`config.mk`:
```
export PLATFORM = ihp-sg13g2
export DESIGN_NAME = branch_resolve_flat
export DESIGN_NICKNAME = d
export VERILOG_FILES = /design/src/rtl/branch_resolve_pkg.sv /design/src/rtl/branch_resolve_if.sv /design/src/rtl/branch_cond.sv /design/src/rtl/branch_resolve.sv /design/src/flat_wrapper.sv
export SDC_FILE = /design/constraint.sdc
export NUM_CORES = 1
export LEC_CHECK = 0
export ABC_AREA = 1
export BUFFER_PORTS_ARGS = -buffer_cell sg13g2_buf_2
export CAP_MARGIN = 0
export CORE_AREA = 20 20 141 144
export CTS_BUF_LIST = sg13g2_buf_4 sg13g2_buf_8 sg13g2_buf_16
export CTS_CLUSTER_SIZE = 7
export DETAILED_ROUTE_END_ITERATION = 10
export DIE_AREA = 0 0 161 164
export PLACE_DENSITY = 0.71
export SLEW_MARGIN = 0
export SYNTH_ARGS = -nofsm -noshare
export SYNTH_HDL_FRONTEND = slang
export SYNTH_SLANG_ARGS = --single-unit
```
`constraint.sdc`:
```
create_clock -name clk -period 2.85 [get_ports clk]
set_input_delay 0.285 -clock clk [delete_from_list [all_inputs] [get_ports clk]]
set_output_delay 0.285 -clock clk [all_outputs]
set_load 0.01 [all_outputs]
```
`src/rtl/branch_resolve_pkg.sv`:
```
// branch_resolve_pkg: shared encodings and widths for the branch resolution unit
package branch_resolve_pkg;
  localparam int XLEN = 32;
  localparam int JIDX_W = 26;
  localparam int CNT_W = 3;
  typedef enum logic [2:0] {
    BR_NONE = 3'd0,
    BR_BEQ  = 3'd1,
    BR_BNE  = 3'd2,
    BR_BLEZ = 3'd3,
    BR_BGTZ = 3'd4,
    BR_BLTZ = 3'd5,
    BR_BGEZ = 3'd6,
    BR_J    = 3'd7
  } br_type_e;
  typedef enum logic {
    ST_IDLE  = 1'b0,
    ST_FLUSH = 1'b1
  } state_e;
endpackage

```
`src/rtl/branch_resolve_if.sv`:
```
// branch_resolve_if: EX-side inputs and IF-side redirect/flush outputs; BRANCH_STATS_EN adds counters
interface branch_resolve_if;
  import branch_resolve_pkg::*;
  logic              stall_i;
  logic              valid_i;
  logic [2:0]        br_type_i;
  logic              zero_i;
  logic              neg_i;
  logic [XLEN-1:0]   pc_plus4_i;
  logic [XLEN-1:0]   imm_i;
  logic [JIDX_W-1:0] jidx_i;
  logic              redirect_o;
  logic [XLEN-1:0]   redirect_pc_o;
  logic              flush_o;
  logic              taken_o;
`ifdef BRANCH_STATS_EN
  logic [XLEN-1:0]   stat_resolved_o;
  logic [XLEN-1:0]   stat_taken_o;
  modport master (
    output stall_i, valid_i, br_type_i, zero_i, neg_i, pc_plus4_i, imm_i, jidx_i,
    input  redirect_o, redirect_pc_o, flush_o, taken_o, stat_resolved_o, stat_taken_o
  );
  modport slave (
    input  stall_i, valid_i, br_type_i, zero_i, neg_i, pc_plus4_i, imm_i, jidx_i,
    output redirect_o, redirect_pc_o, flush_o, taken_o, stat_resolved_o, stat_taken_o
  );
`else
  modport master (
    output stall_i, valid_i, br_type_i, zero_i, neg_i, pc_plus4_i, imm_i, jidx_i,
    input  redirect_o, redirect_pc_o, flush_o, taken_o
  );
  modport slave (
    input  stall_i, valid_i, br_type_i, zero_i, neg_i, pc_plus4_i, imm_i, jidx_i,
    output redirect_o, redirect_pc_o, flush_o, taken_o
  );
`endif
endinterface

```
`src/rtl/branch_cond.sv`:
```
// branch_cond: combinational branch condition and target from subtractor flags
module branch_cond
  import branch_resolve_pkg::*;
(
  input  logic [2:0]        br_type,
  input  logic              zero,
  input  logic              neg,
  input  logic [XLEN-1:0]   pc_plus4,
  input  logic [XLEN-1:0]   imm,
  input  logic [JIDX_W-1:0] jidx,
  output logic              cond,
  output logic [XLEN-1:0]   target
);
  logic [7:0] tbl;
  // indexed by br_type: J, BGEZ, BLTZ, BGTZ, BLEZ, BNE, BEQ, NONE
  assign tbl = {1'b1, !neg, neg, !zero && !neg, zero || neg, !zero, zero, 1'b0};
  assign cond = tbl[br_type];
  assign target = (br_type == BR_J) ? {pc_plus4[31:28], jidx, 2'b00} : pc_plus4 + (imm << 2);
endmodule

```
`src/rtl/branch_resolve.sv`:
```
// branch_resolve: EX-stage branch outcome, registered PC redirect and flush sequencing; BRANCH_STATS_EN adds resolve/taken counters
module branch_resolve
  import branch_resolve_pkg::*;
#(
  parameter int              FLUSH_CYCLES = 2,
  parameter logic [XLEN-1:0] PC_RESET     = 32'h0000_0000
) (
  input  logic clk,
  input  logic rst_n,
  branch_resolve_if.slave bus
);
  logic            cond;
  logic [XLEN-1:0] target;
  logic            resolve;
  state_e          st, st_n;
  logic [CNT_W-1:0] cnt, cnt_n;
  logic            redirect, redirect_n, flush, flush_n, taken, taken_n;
  logic [XLEN-1:0] pc, pc_n;
  branch_cond u_cond (
    .br_type (bus.br_type_i),
    .zero    (bus.zero_i),
    .neg     (bus.neg_i),
    .pc_plus4(bus.pc_plus4_i),
    .imm     (bus.imm_i),
    .jidx    (bus.jidx_i),
    .cond    (cond),
    .target  (target)
  );
  assign resolve = bus.valid_i && !bus.stall_i && st == ST_IDLE && bus.br_type_i != BR_NONE;
  always_comb begin
    st_n = st;
    cnt_n = cnt;
    redirect_n = redirect;
    flush_n = flush;
    taken_n = taken;
    pc_n = pc;
    if (!bus.stall_i && st == ST_IDLE) begin
      redirect_n = 1'b0;
      flush_n = 1'b0;
      if (resolve) begin
        taken_n = cond;
        if (cond) begin
          redirect_n = 1'b1;
          pc_n = target;
          flush_n = 1'b1;
          cnt_n = CNT_W'(FLUSH_CYCLES - 1);
          st_n = ST_FLUSH;
        end
      end
    end else if (!bus.stall_i) begin
      redirect_n = 1'b0;
      st_n = (cnt == '0) ? ST_IDLE : ST_FLUSH;
      flush_n = (cnt != '0);
      cnt_n = (cnt == '0) ? cnt : cnt - 1'b1;
    end
  end
  always_ff @(posedge clk or negedge rst_n) begin
    if (!rst_n) begin
      st <= ST_IDLE;
      cnt <= '0;
      redirect <= 1'b0;
      flush <= 1'b0;
      taken <= 1'b0;
      pc <= PC_RESET;
    end else begin
      st <= st_n;
      cnt <= cnt_n;
      redirect <= redirect_n;
      flush <= flush_n;
      taken <= taken_n;
      pc <= pc_n;
    end
  end
  assign bus.redirect_o = redirect;
  assign bus.redirect_pc_o = pc;
  assign bus.flush_o = flush;
  assign bus.taken_o = taken;
`ifdef BRANCH_STATS_EN
  logic [XLEN-1:0] n_res, n_tk;
  always_ff @(posedge clk or negedge rst_n) begin
    if (!rst_n) begin
      n_res <= '0;
      n_tk <= '0;
    end else if (resolve) begin
      n_res <= (&n_res) ? n_res : n_res + 1'b1;
      n_tk <= (cond && !(&n_tk)) ? n_tk + 1'b1 : n_tk;
    end
  end
  assign bus.stat_resolved_o = n_res;
  assign bus.stat_taken_o = n_tk;
`endif
endmodule

```
`src/flat_wrapper.sv`:
```
// flat-port wrapper written by rule: the top's interface ports become plain ports
module branch_resolve_flat import branch_resolve_pkg::*;
#(
  parameter int              FLUSH_CYCLES = 2,
  parameter logic [XLEN-1:0] PC_RESET     = 32'h0000_0000
)
  (clk, rst_n, bus_stall_i, bus_valid_i, bus_br_type_i, bus_zero_i, bus_neg_i, bus_pc_plus4_i, bus_imm_i, bus_jidx_i, bus_redirect_o, bus_redirect_pc_o, bus_flush_o, bus_taken_o);
  branch_resolve_if bus_i ();
  input  logic clk;
  input  logic rst_n;
  input wire logic [$bits(bus_i.stall_i)-1:0] bus_stall_i;
  input wire logic [$bits(bus_i.valid_i)-1:0] bus_valid_i;
  input wire logic [$bits(bus_i.br_type_i)-1:0] bus_br_type_i;
  input wire logic [$bits(bus_i.zero_i)-1:0] bus_zero_i;
  input wire logic [$bits(bus_i.neg_i)-1:0] bus_neg_i;
  input wire logic [$bits(bus_i.pc_plus4_i)-1:0] bus_pc_plus4_i;
  input wire logic [$bits(bus_i.imm_i)-1:0] bus_imm_i;
  input wire logic [$bits(bus_i.jidx_i)-1:0] bus_jidx_i;
  output wire logic [$bits(bus_i.redirect_o)-1:0] bus_redirect_o;
  output wire logic [$bits(bus_i.redirect_pc_o)-1:0] bus_redirect_pc_o;
  output wire logic [$bits(bus_i.flush_o)-1:0] bus_flush_o;
  output wire logic [$bits(bus_i.taken_o)-1:0] bus_taken_o;
  assign bus_i.stall_i = bus_stall_i;
  assign bus_i.valid_i = bus_valid_i;
  assign bus_i.br_type_i = bus_br_type_i;
  assign bus_i.zero_i = bus_zero_i;
  assign bus_i.neg_i = bus_neg_i;
  assign bus_i.pc_plus4_i = bus_pc_plus4_i;
  assign bus_i.imm_i = bus_imm_i;
  assign bus_i.jidx_i = bus_jidx_i;
  assign bus_redirect_o = bus_i.redirect_o;
  assign bus_redirect_pc_o = bus_i.redirect_pc_o;
  assign bus_flush_o = bus_i.flush_o;
  assign bus_taken_o = bus_i.taken_o;
  branch_resolve #(.FLUSH_CYCLES(FLUSH_CYCLES), .PC_RESET(PC_RESET)) u_core (.clk(clk), .rst_n(rst_n), .bus(bus_i));
endmodule
```
==> results of run 1 <==
final timing paths:
check,end,slack [ps],cells after the start,from
min,u_core.bus.redirect_pc_o[1]$_DFFE_PN0P_,230,3,bus_pc_plus4_i[1]
max reg2reg,u_core.bus.redirect_pc_o[16]$_DFFE_PN0P_,1380,7,u_core.st$_DFFE_PN0P_
max in group asynchronous,u_core.bus.redirect_pc_o[7]$_DFFE_PN0P_,2050,3,rst_n
min reg2reg,u_core.bus.redirect_pc_o[22]$_DFFE_PN0P_,290,2,u_core.bus.redirect_pc_o[22]$_DFFE_PN0P_
min in group asynchronous,u_core.cnt[2]$_DFFE_PN0P_,280,1,rst_n
max,u_core.bus.redirect_pc_o[28]$_DFFE_PN0P_,600,33,bus_pc_plus4_i[2]
report_power, final:
| part | switching (W) | total [W] | internal [W] |
|---|---|---|---|
| Sequential | 0.0000771 | 0.00116 | 0.00108 |
| Clock | 0.000125 | 0.000242 | 0.000117 |
| Combinational | 0.000355 | 0.000657 | 0.000302 |
| Total | 0.000557 | 0.00206 | 0.00150 |
stage by stage:
stage | hold WS (ps) | utilization (%) | worst slack, ps
CTS | 213.4 | 48.07 | 585.1
finish | 232.4 | 48.07 | 596.0
global placement | 274.6 | 47.14 | 418.1
global route | 214.4 | 48.07 | 338.0
detailed placement | 282.5 | 47.14 | 334.9
floorplan | 266.0 | - | 742.4
state kept, by name, indices dropped and copies added, names as in the netlist:
signal,cells
u_core.bus.redirect_pc_o,32
u_core.cnt,3
u_core.bus.flush_o,1
u_core.bus.redirect_o,1
u_core.bus.taken_o,1
u_core.st,1
worst min-delay path, delay by kind of cell:
family / cells / cell delay (ps)
AO/OA/AOI/OAI: 1 / 40
buffers and inverters: 1 / 60
AND/OR/NAND/NOR: 1 / 40
layer usage:
layer | track usage [%] | part of all wire [%] | routed length, um | up-vias
Metal1 | - | - | - | 1820
Metal2 | 18.80 | 57 | 7659 | 1414
Metal3 | 10.20 | 40 | 5393 | 56
Metal4 | 0 | 3.2 | 434 | 0
Metal5 | 0 | 0 | 0 | -
layout make-up:
type | count | area [um2]
clock buffer | 9 | 130.6
timing repair buffer | 152 | 1341
fill | 943 | 7568
multi-input combinational | 363 | 3295
clock inverter | 1 | 5.443
sequential | 39 | 1911
inverter | 59 | 323.0
kinds of logic (layout without fill, tap and decap cells):
kind of cell	count (synthesis)	in the layout	synth area share, %
xor+xnor	26	26	6.648
buf+inv	73	221	8.310
simple gates	235	235	34.61
compound gates	102	102	16.78
flops	39	39	33.65
cell usage in the layout, fill, tap and decap left out:
cell and n:
buf_2 131, nand2_1 97, inv_1 59, nor2_1 52, o21ai_1 48, a21oi_1 45, nand2_2 41, dfrbpq_1 39
buf_1 21, nand3_1 16, xor2_1 14, xnor2_1 12, or2_2 10, buf_4 9, or2_1 7, a21o_1 6
nand2b_1 5, a22oi_1 3, and3_1 2, nor3_1 1, nor2_2 1, inv_2 1, nor2b_1 1, and2_1 1
nand4_1 1
==> impl_metrics.toml, run 1 <==
[worst_setup_path]
crit_path_frequent_cell = "nand2_2"
cp.required_ps = 2950
cp_max_fo = 3
cp_num_buf_inv = 1
setup.worst_path.class = "primary input to flop"
crit_path_end_kind = "flop"
cp.arrival_ps = 2350
crit_family = "simple AND/OR/NAND/NOR gates"
crit_path_max_incr_delay_ps = 170
critPathLaunchType = "primary input"
cpMaxStageDelayCell = "o21ai_1"

[placed_design]
place_area_um2 = 6869
place_inst = 613
port_buffers = 131
place.gp.congestion = 0.5404
hpwl_um = 11650

[finish]
final_cell_count_no_fill = 623
fin_area_um2 = 7005
drive_gt1_share_pct = 30.98
final_nets = 723
antenna_cells = 0
syn2layout_area_growth_pct = 23.39

[cts]
cts_made_buffers = 9
ctsLongestPathBuffers = 2
cts_tree = "done"
cts_setup_buffers = 0
cts_hold_buf = 0
cts.sinks = 39
insertion_delay_ps = 230
clk_pin_slew_ps = 50
h-tree-depth = 3
clockRootBuffer = "buf_4"
ctsResizeCount = 0

[detailed_routing]
drc = 0
drtAntennaViolNets = 0
wl_per_cell_um = 21.65
via_per_inst = 5.281
drt_iter0_drc = 102
dr_total_vias = 3290
drt_wl_total_um = 13490
drt_first_pass_iters = 4

[die]
die_height_um = 164
rows = 32
core_area_um2 = 14570
die-area_um2 = 26400
start_util_pct = 38.96
die_x_um = 161
taps = 0
ios = 134

[sta]
hold_viol_final = 0
setup_viol = 0
maxSlewHeadroom_pct = 85.52
fmax_mhz = 443.6
fin_worst_skew_ps = 8.611
worst_slew_pin_slew_ps = 363.0
rsz0062_at_grt = "no"
drv_slew = 0
setup_tns_ps = 0
drv_fanout = 0
min_period_ps = 2254
post-route-period-util_pct = 79.09

[yosys]
synthCells = 475
ys_ff_latch = 39
synth_ff_type = "dfrbpq_1"
syn-num-nets = 574
synth_most_common_cell = "nand2_1"
synth.yosys.seq_area_share_pct = 33.65
synth_top_cell_by_area = "dfrbpq_1"
avgSynthCellArea_um2 = 11.95
synth_commonest_cells = "nand2_1, inv_1, nor2_1"
netlist_area_um2 = 5677
yosysUniqueCellTypes = 25
ys_top_cells_by_area = "dfrbpq_1, nand2_1, nand2_2"
yosys.area.top_type_share_pct = 33.65
yosys_warnings = 1

[global_route]
track_usage_pct = 6.965
grt_pass1_wl_um = 20680
first_global_vias = 3293
antenna_found_initial = 0
grt_max_degree = 9
overflow = 0

[run]
max-cap-violations = 0

[power]
vdd_drop_max_uv = 5469
powerDensity_nw_per_um2 = 293.8
power_w = 0.002058
p_leak_nw = 501.2

[worst_hold_path]
min_path_type = "primary input to flop"

[run_status]
outcome = "complete, no violations"
(Power assumes the default switching activity.)
==> run 2, diff against run 1 <==
==> constraint.sdc (replaced) <==
create_clock -name clk -period 2.08 [get_ports clk]
set_input_delay 0.208 -clock clk [delete_from_list [all_inputs] [get_ports clk]]
set_output_delay 0.208 -clock clk [all_outputs]
set_load 0.01 [all_outputs]
==> impl_metrics.toml, run 2 (synthesis results as in run 1) <==
[power]
p_leak_nw = 491.5
vdd_drop_max_uv = 8098
powerDensity_nw_per_um2 = 392.7

[detailed_routing]
drt_first_pass_iters = 4
drtAntennaViolNets = 0
drt_wl_total_um = 14240
via_per_inst = 5.305
drc = 0
dr_total_vias = 3480
drt_iter0_drc = 210
wl_per_cell_um = 21.71

[worst_setup_path]
crit_path_frequent_cell = "nand2_2"
cp.arrival_ps = 2180
critPathLaunchType = "primary input"
setup.worst_path.class = "primary input to flop"
cp.required_ps = 2200
crit_path_end_kind = "flop"
crit_path_max_incr_delay_ps = 140
cpMaxStageDelayCell = "o21ai_1"
cp_max_fo = 2

[cts]
cts_tree = "done"
insertion_delay_ps = 240
cts_made_buffers = 9
cts_hold_buf = 0
clockRootBuffer = "buf_4"
cts.sinks = 39
ctsLongestPathBuffers = 2
h-tree-depth = 3
clk_pin_slew_ps = 50

[sta]
drv_slew = 0
hold_viol_final = 0
post-route-period-util_pct = 99.04
fin_worst_skew_ps = 9.567
min_period_ps = 2060
fmax_mhz = 485.4
worst_slew_pin_slew_ps = 252.2
maxSlewHeadroom_pct = 89.94
drv_fanout = 0
setup_viol = 0
rsz0062_at_grt = "yes"

[finish]
syn2layout_area_growth_pct = 28.73
final_nets = 756
final_cell_mix = "buf_2, nand2_1, inv_1"
antenna_cells = 0
final_common_cell = "buf_2"
final_core_util_pct = 50.15
final_cell_count_no_fill = 656
drive_gt1_share_pct = 30.03
largest_reg_flops = 32

[placed_design]
hpwl_um = 11930
port_buffers = 131
place.gp.congestion = 0.5444
place_inst = 639

[die]
rows = 32
taps = 0
die_x_um = 161
start_util_pct = 38.96
die-area_um2 = 26400
ios = 134
core_area_um2 = 14570
die_height_um = 164

[global_route]
first_global_vias = 3555
grt_max_degree = 9
antenna_found_initial = 0
overflow = 0
grt_pass1_wl_um = 21760
track_usage_pct = 7.275

[run]
max-cap-violations = 0

[worst_hold_path]
min_path_type = "primary input to flop"

[run_status]
outcome = "complete, no violations"
## run 2: per-layer routing
layer | global-route usage (%) | up-vias | routed length [um]
Metal1 | - | 1888 | -
Metal2 | 19.31 | 1521 | 8088
Metal3 | 10.79 | 71 | 5797
Metal4 | 0.1410 | 0 | 355
Metal5 | 0 | - | 0
## run 2: power by group
group / internal [W] / total, W / switching (W)
Combinational: 0.000435 / 0.000931 / 0.000496
Clock: 0.000160 / 0.000351 / 0.000190
Sequential: 0.00148 / 0.00159 / 0.000106
Total: 0.00208 / 0.00287 / 0.000793
## run 2: worst max-delay path: cells and delay by family
kind | cells | cell delay [ps]
AND/OR/NAND/NOR | 31 | 1810
AO/OA/AOI/OAI | 1 | 140
buffers and inverters | 1 | 50
## run 2: timing repair
item | in CTS | in global routing
resized for setup | 0 | 7
pin swaps | 1 | 9
setup buffers | 1 | 7
endpoints found under the setup margin | 1 | 8
gates cloned | 0 | 0
## run 2: cell type report
class | instances | area (um2)
clock inverters | 1 | 5.443
clock buffers | 9 | 130.6
flip-flops and latches | 39 | 1911
inverters | 59 | 323.0
fillers | 899 | 7265
repair buffers | 185 | 1633
multi-input cells | 363 | 3306
## run 2: worst paths after layout
check                                           from                                        to  slack [ps]  cells after the start
max                                     bus_imm_i[0]  u_core.bus.redirect_pc_o[31]$_DFFE_PN0P_          20                     33
min                                bus_pc_plus4_i[1]   u_core.bus.redirect_pc_o[1]$_DFFE_PN0P_         150                      3
max reg2reg                    u_core.st$_DFFE_PN0P_  u_core.bus.redirect_pc_o[17]$_DFFE_PN0P_         660                      7
min reg2reg                u_core.cnt[2]$_DFFE_PN0P_                 u_core.cnt[2]$_DFFE_PN0P_         290                      1
max in group asynchronous                      rst_n  u_core.bus.redirect_pc_o[23]$_DFFE_PN0P_        1270                      3
min in group asynchronous                      rst_n   u_core.bus.redirect_pc_o[5]$_DFFE_PN0P_         230                      1
## run 2: stage by stage
| step | setup TNS [ps] | worst slack [ps] | hold slack (ps) | cell area, um2 | power [W] |
|---|---|---|---|---|---|
| final | 0 | 19.87 | 145.4 | 7308 | 0.002870 |
| after global routing | -684.4 | -164.6 | 127.1 | 7308 | 0.003047 |
| after CTS | 0 | 22.44 | 135.7 | 7201 | 0.002892 |
| after detailed placement | -1669 | -263.6 | 279.6 | 7058 | 0.002532 |
| after global placement | -1135 | -180.8 | 274.7 | 7058 | 0.002500 |
| after floorplan | 0 | 49.40 | 266.0 | 5677 | 0.002068 |
==> run 3, diff against run 2 <==
--- a/config.mk
+++ b/config.mk
@@ -5,16 +5,16 @@
 export SDC_FILE = /design/constraint.sdc
 export NUM_CORES = 1
 export LEC_CHECK = 0
-export ABC_AREA = 1
 export BUFFER_PORTS_ARGS = -buffer_cell sg13g2_buf_2
 export CAP_MARGIN = 0
-export CORE_AREA = 20 20 141 144
+export CORE_AREA = 20 20 145 148
 export CTS_BUF_LIST = sg13g2_buf_4 sg13g2_buf_8 sg13g2_buf_16
 export CTS_CLUSTER_SIZE = 7
 export DETAILED_ROUTE_END_ITERATION = 10
-export DIE_AREA = 0 0 161 164
+export DIE_AREA = 0 0 165 168
 export PLACE_DENSITY = 0.71
 export SLEW_MARGIN = 0
 export SYNTH_ARGS = -nofsm -noshare
 export SYNTH_HDL_FRONTEND = slang
 export SYNTH_SLANG_ARGS = --single-unit
+export TNS_END_PERCENT = 30
==> constraint.sdc (replaced) <==
create_clock -name clk -period 2.08 [get_ports clk]
set_input_delay 0.416 -clock clk [delete_from_list [all_inputs] [get_ports clk]]
set_output_delay 0.416 -clock clk [all_outputs]
set_load 0.01 [all_outputs]
==> impl_metrics.toml, run 3 <==
[sta]
fin_ws_ps = -267.9
worst_slew_pin_slew_ps = 245.4
rsz0062_at_grt = "yes"
fin_worst_skew_ps = 4.093
hold_viol_final = 0
post-route-period-util_pct = 112.9
setup_viol = 13
fmax_mhz = 425.9
drv_fanout = 0
drv_slew = 0
setup_tns_ps = -2419
min_period_ps = 2348
maxSlewHeadroom_pct = 90.21

[yosys]
synth.yosys.seq_area_share_pct = 31.07
synth_most_common_cell = "o21ai_1"
synth_ff_type = "dfrbpq_1"
avgSynthCellArea_um2 = 12.81
synthCells = 480
ys_top_cells_by_area = "dfrbpq_1, o21ai_1, xnor2_1"
synth_commonest_cells = "o21ai_1, nand2_1, nor2_1"
synth_top_cell_by_area = "dfrbpq_1"
yosys.area.top_type_share_pct = 31.07
yosysUniqueCellTypes = 34
ys_ff_latch = 39
syn-num-nets = 579
netlist_area_um2 = 6149
yosys_warnings = 1

[global_route]
antenna_found_initial = 0
grt_pass1_wl_um = 25110
overflow = 0
grt_max_degree = 9
track_usage_pct = 7.846
first_global_vias = 4008

[detailed_routing]
drt_wl_total_um = 16270
wl_per_cell_um = 21.81
dr_total_vias = 4087
drtAntennaViolNets = 0
via_per_inst = 5.479
drt_first_pass_iters = 5
drt_iter0_drc = 179
drc = 0

[power]
p_sw_w = 0.0008503
combPwrFrac_pct = 35.9
power_frac_seq_pct = 53.0
p_leak_nw = 488.4
swShare_pct = 28.22
vdd_drop_max_uv = 8908
clock_power_share_pct = 11.0
powerDensity_nw_per_um2 = 354.5
p_int_w = 0.002162

[finish]
antenna_cells = 0
final_nets = 846
largest_reg_flops = 32
final_common_cell = "buf_2"
final_cell_mix = "buf_2, buf_1, o21ai_1"
drive_gt1_share_pct = 22.65
final_cell_count_no_fill = 746
syn2layout_area_growth_pct = 38.24

[cts]
cts.sinks = 39
clk_pin_slew_ps = 40
cts_tree = "done"
h-tree-depth = 3
cts_made_buffers = 9
clockRootBuffer = "buf_4"
insertion_delay_ps = 230
ctsLongestPathBuffers = 2

[placed_design]
dp_slack_ps = -482.8
place_inst = 707
port_buffers = 131
place.gp.congestion = 0.5306
hpwl_um = 13610

[worst_setup_path]
cp.arrival_ps = 2450
crit_path_max_incr_delay_ps = 170
cp.required_ps = 2180
crit_family = "compound AO/OA/AOI/OAI gates"
setup.worst_path.class = "primary input to flop"
cp_num_buf_inv = 8
cpMaxStageDelayCell = "nand4_1"
crit_path_frequent_cell = "buf_1"
cp_max_fo = 3
critPathLaunchType = "primary input"
crit_path_end_kind = "flop"
crit_chain = "buf_16, a22oi_1, or3_1, and3_2, o21ai_1, nand4_1, buf_1, buf_1, buf_1, buf_1, buf_1, buf_1, nand4_1, buf_1, nand3_1, o21ai_1, o21ai_1, a21oi_1, o21ai_1, xnor2_1, nand2_1, a22oi_1"

[worst_hold_path]
min_path_type = "flop to flop"

[die]
die_height_um = 168
core_area_um2 = 15570
start_util_pct = 39.50
taps = 0
die_x_um = 165
ios = 134
die-area_um2 = 27720
rows = 33

[run]
max-cap-violations = 0

[run_status]
violations = "negative setup slack"
outcome = "complete, but fails checks"
-- run 3: what timing repair did --
item	4_1_cts	5_1_grt
pin swaps	14	20
gates resized for setup	7	9
hold buffers	0	0
endpoints found under the setup margin	4	15
setup buffers	20	10
-- run 3: logic make-up (layout without fill, tap and decap cells) --
logic type,after synthesis,count (layout),share of synthesized area (%)
compound gates,140,140,22.16
xor+xnor,54,54,12.75
buf+inv,47,313,5.902
flops,39,39,31.07
mux,3,3,0.8853
simple gates,197,197,27.24
-- run 3: path summary, 6_finish.rpt --
path,start,endpoint,slack [ps],depth (start not counted)
min in group asynchronous,rst_n,u_core.bus.redirect_o$_DFFE_PN0P_,400,1
worst min register to register,u_core.cnt[2]$_DFFE_PN0P_,u_core.cnt[2]$_DFFE_PN0P_,280,1
worst max register to register,u_core.st$_DFFE_PN0P_,u_core.bus.redirect_pc_o[26]$_DFFE_PN0P_,790,7
max in group asynchronous,rst_n,u_core.bus.redirect_pc_o[17]$_DFFE_PN0P_,1150,3
worst min-delay path,u_core.cnt[2]$_DFFE_PN0P_,u_core.cnt[2]$_DFFE_PN0P_,280,1
worst max-delay path,bus_imm_i[1],u_core.bus.redirect_pc_o[21]$_DFFE_PN0P_,-270,22
-- run 3: power by group through the flow --
stage / registers (W) / logic [W] / clock network (W)
floorplan: 0.00166 / 0.000467 / 0
global placement: 0.00161 / 0.00103 / 0
detailed placement: 0.00161 / 0.00106 / 0
CTS: 0.00160 / 0.00108 / 0.000340
global route: 0.00163 / 0.00121 / 0.000369
finish: 0.00160 / 0.00108 / 0.000332
-- run 3: routing by layer --
metal	part of all wire, %	track usage, %	up-vias	routed length, um
Metal1	-	-	2204	-
Metal2	57	21.05	1773	9290
Metal3	40	11.30	105	6494
Metal4	2.7	0	5	441
Metal5	0.26	0	-	42
-- run 3: area by class of cell --
cell class / instances / area (um2)
inverters: 21 / 116.1
flip-flops and latches: 39 / 1911
clock buffers: 9 / 130.6
repair buffers: 282 / 2415
clock inverters: 1 / 5.443
fillers: 922 / 7067
multi-input cells: 394 / 3923
-- run 3: stage by stage --
stage | hold slack (ps) | cell area [um2] | utilization (%) | total power [W]
after floorplan | 258.7 | 6149 | - | 0.002125
after global placement | 267.5 | 8003 | 51.41 | 0.002636
after detailed placement | 268.8 | 8003 | 51.41 | 0.002670
after CTS | 282.1 | 8366 | 53.74 | 0.003018
after global routing | 296.5 | 8500 | 54.60 | 0.003206
final | 279.1 | 8500 | 54.60 | 0.003013
-- run 3: worst register-to-register path: stages, from the launching register on --
cell and delay [ps]:
dfrbpq_1 210, nor2_1 70, nand3_1 120, a21o_1 190, buf_1 150, buf_1 150
buf_1 160, o21ai_1 110
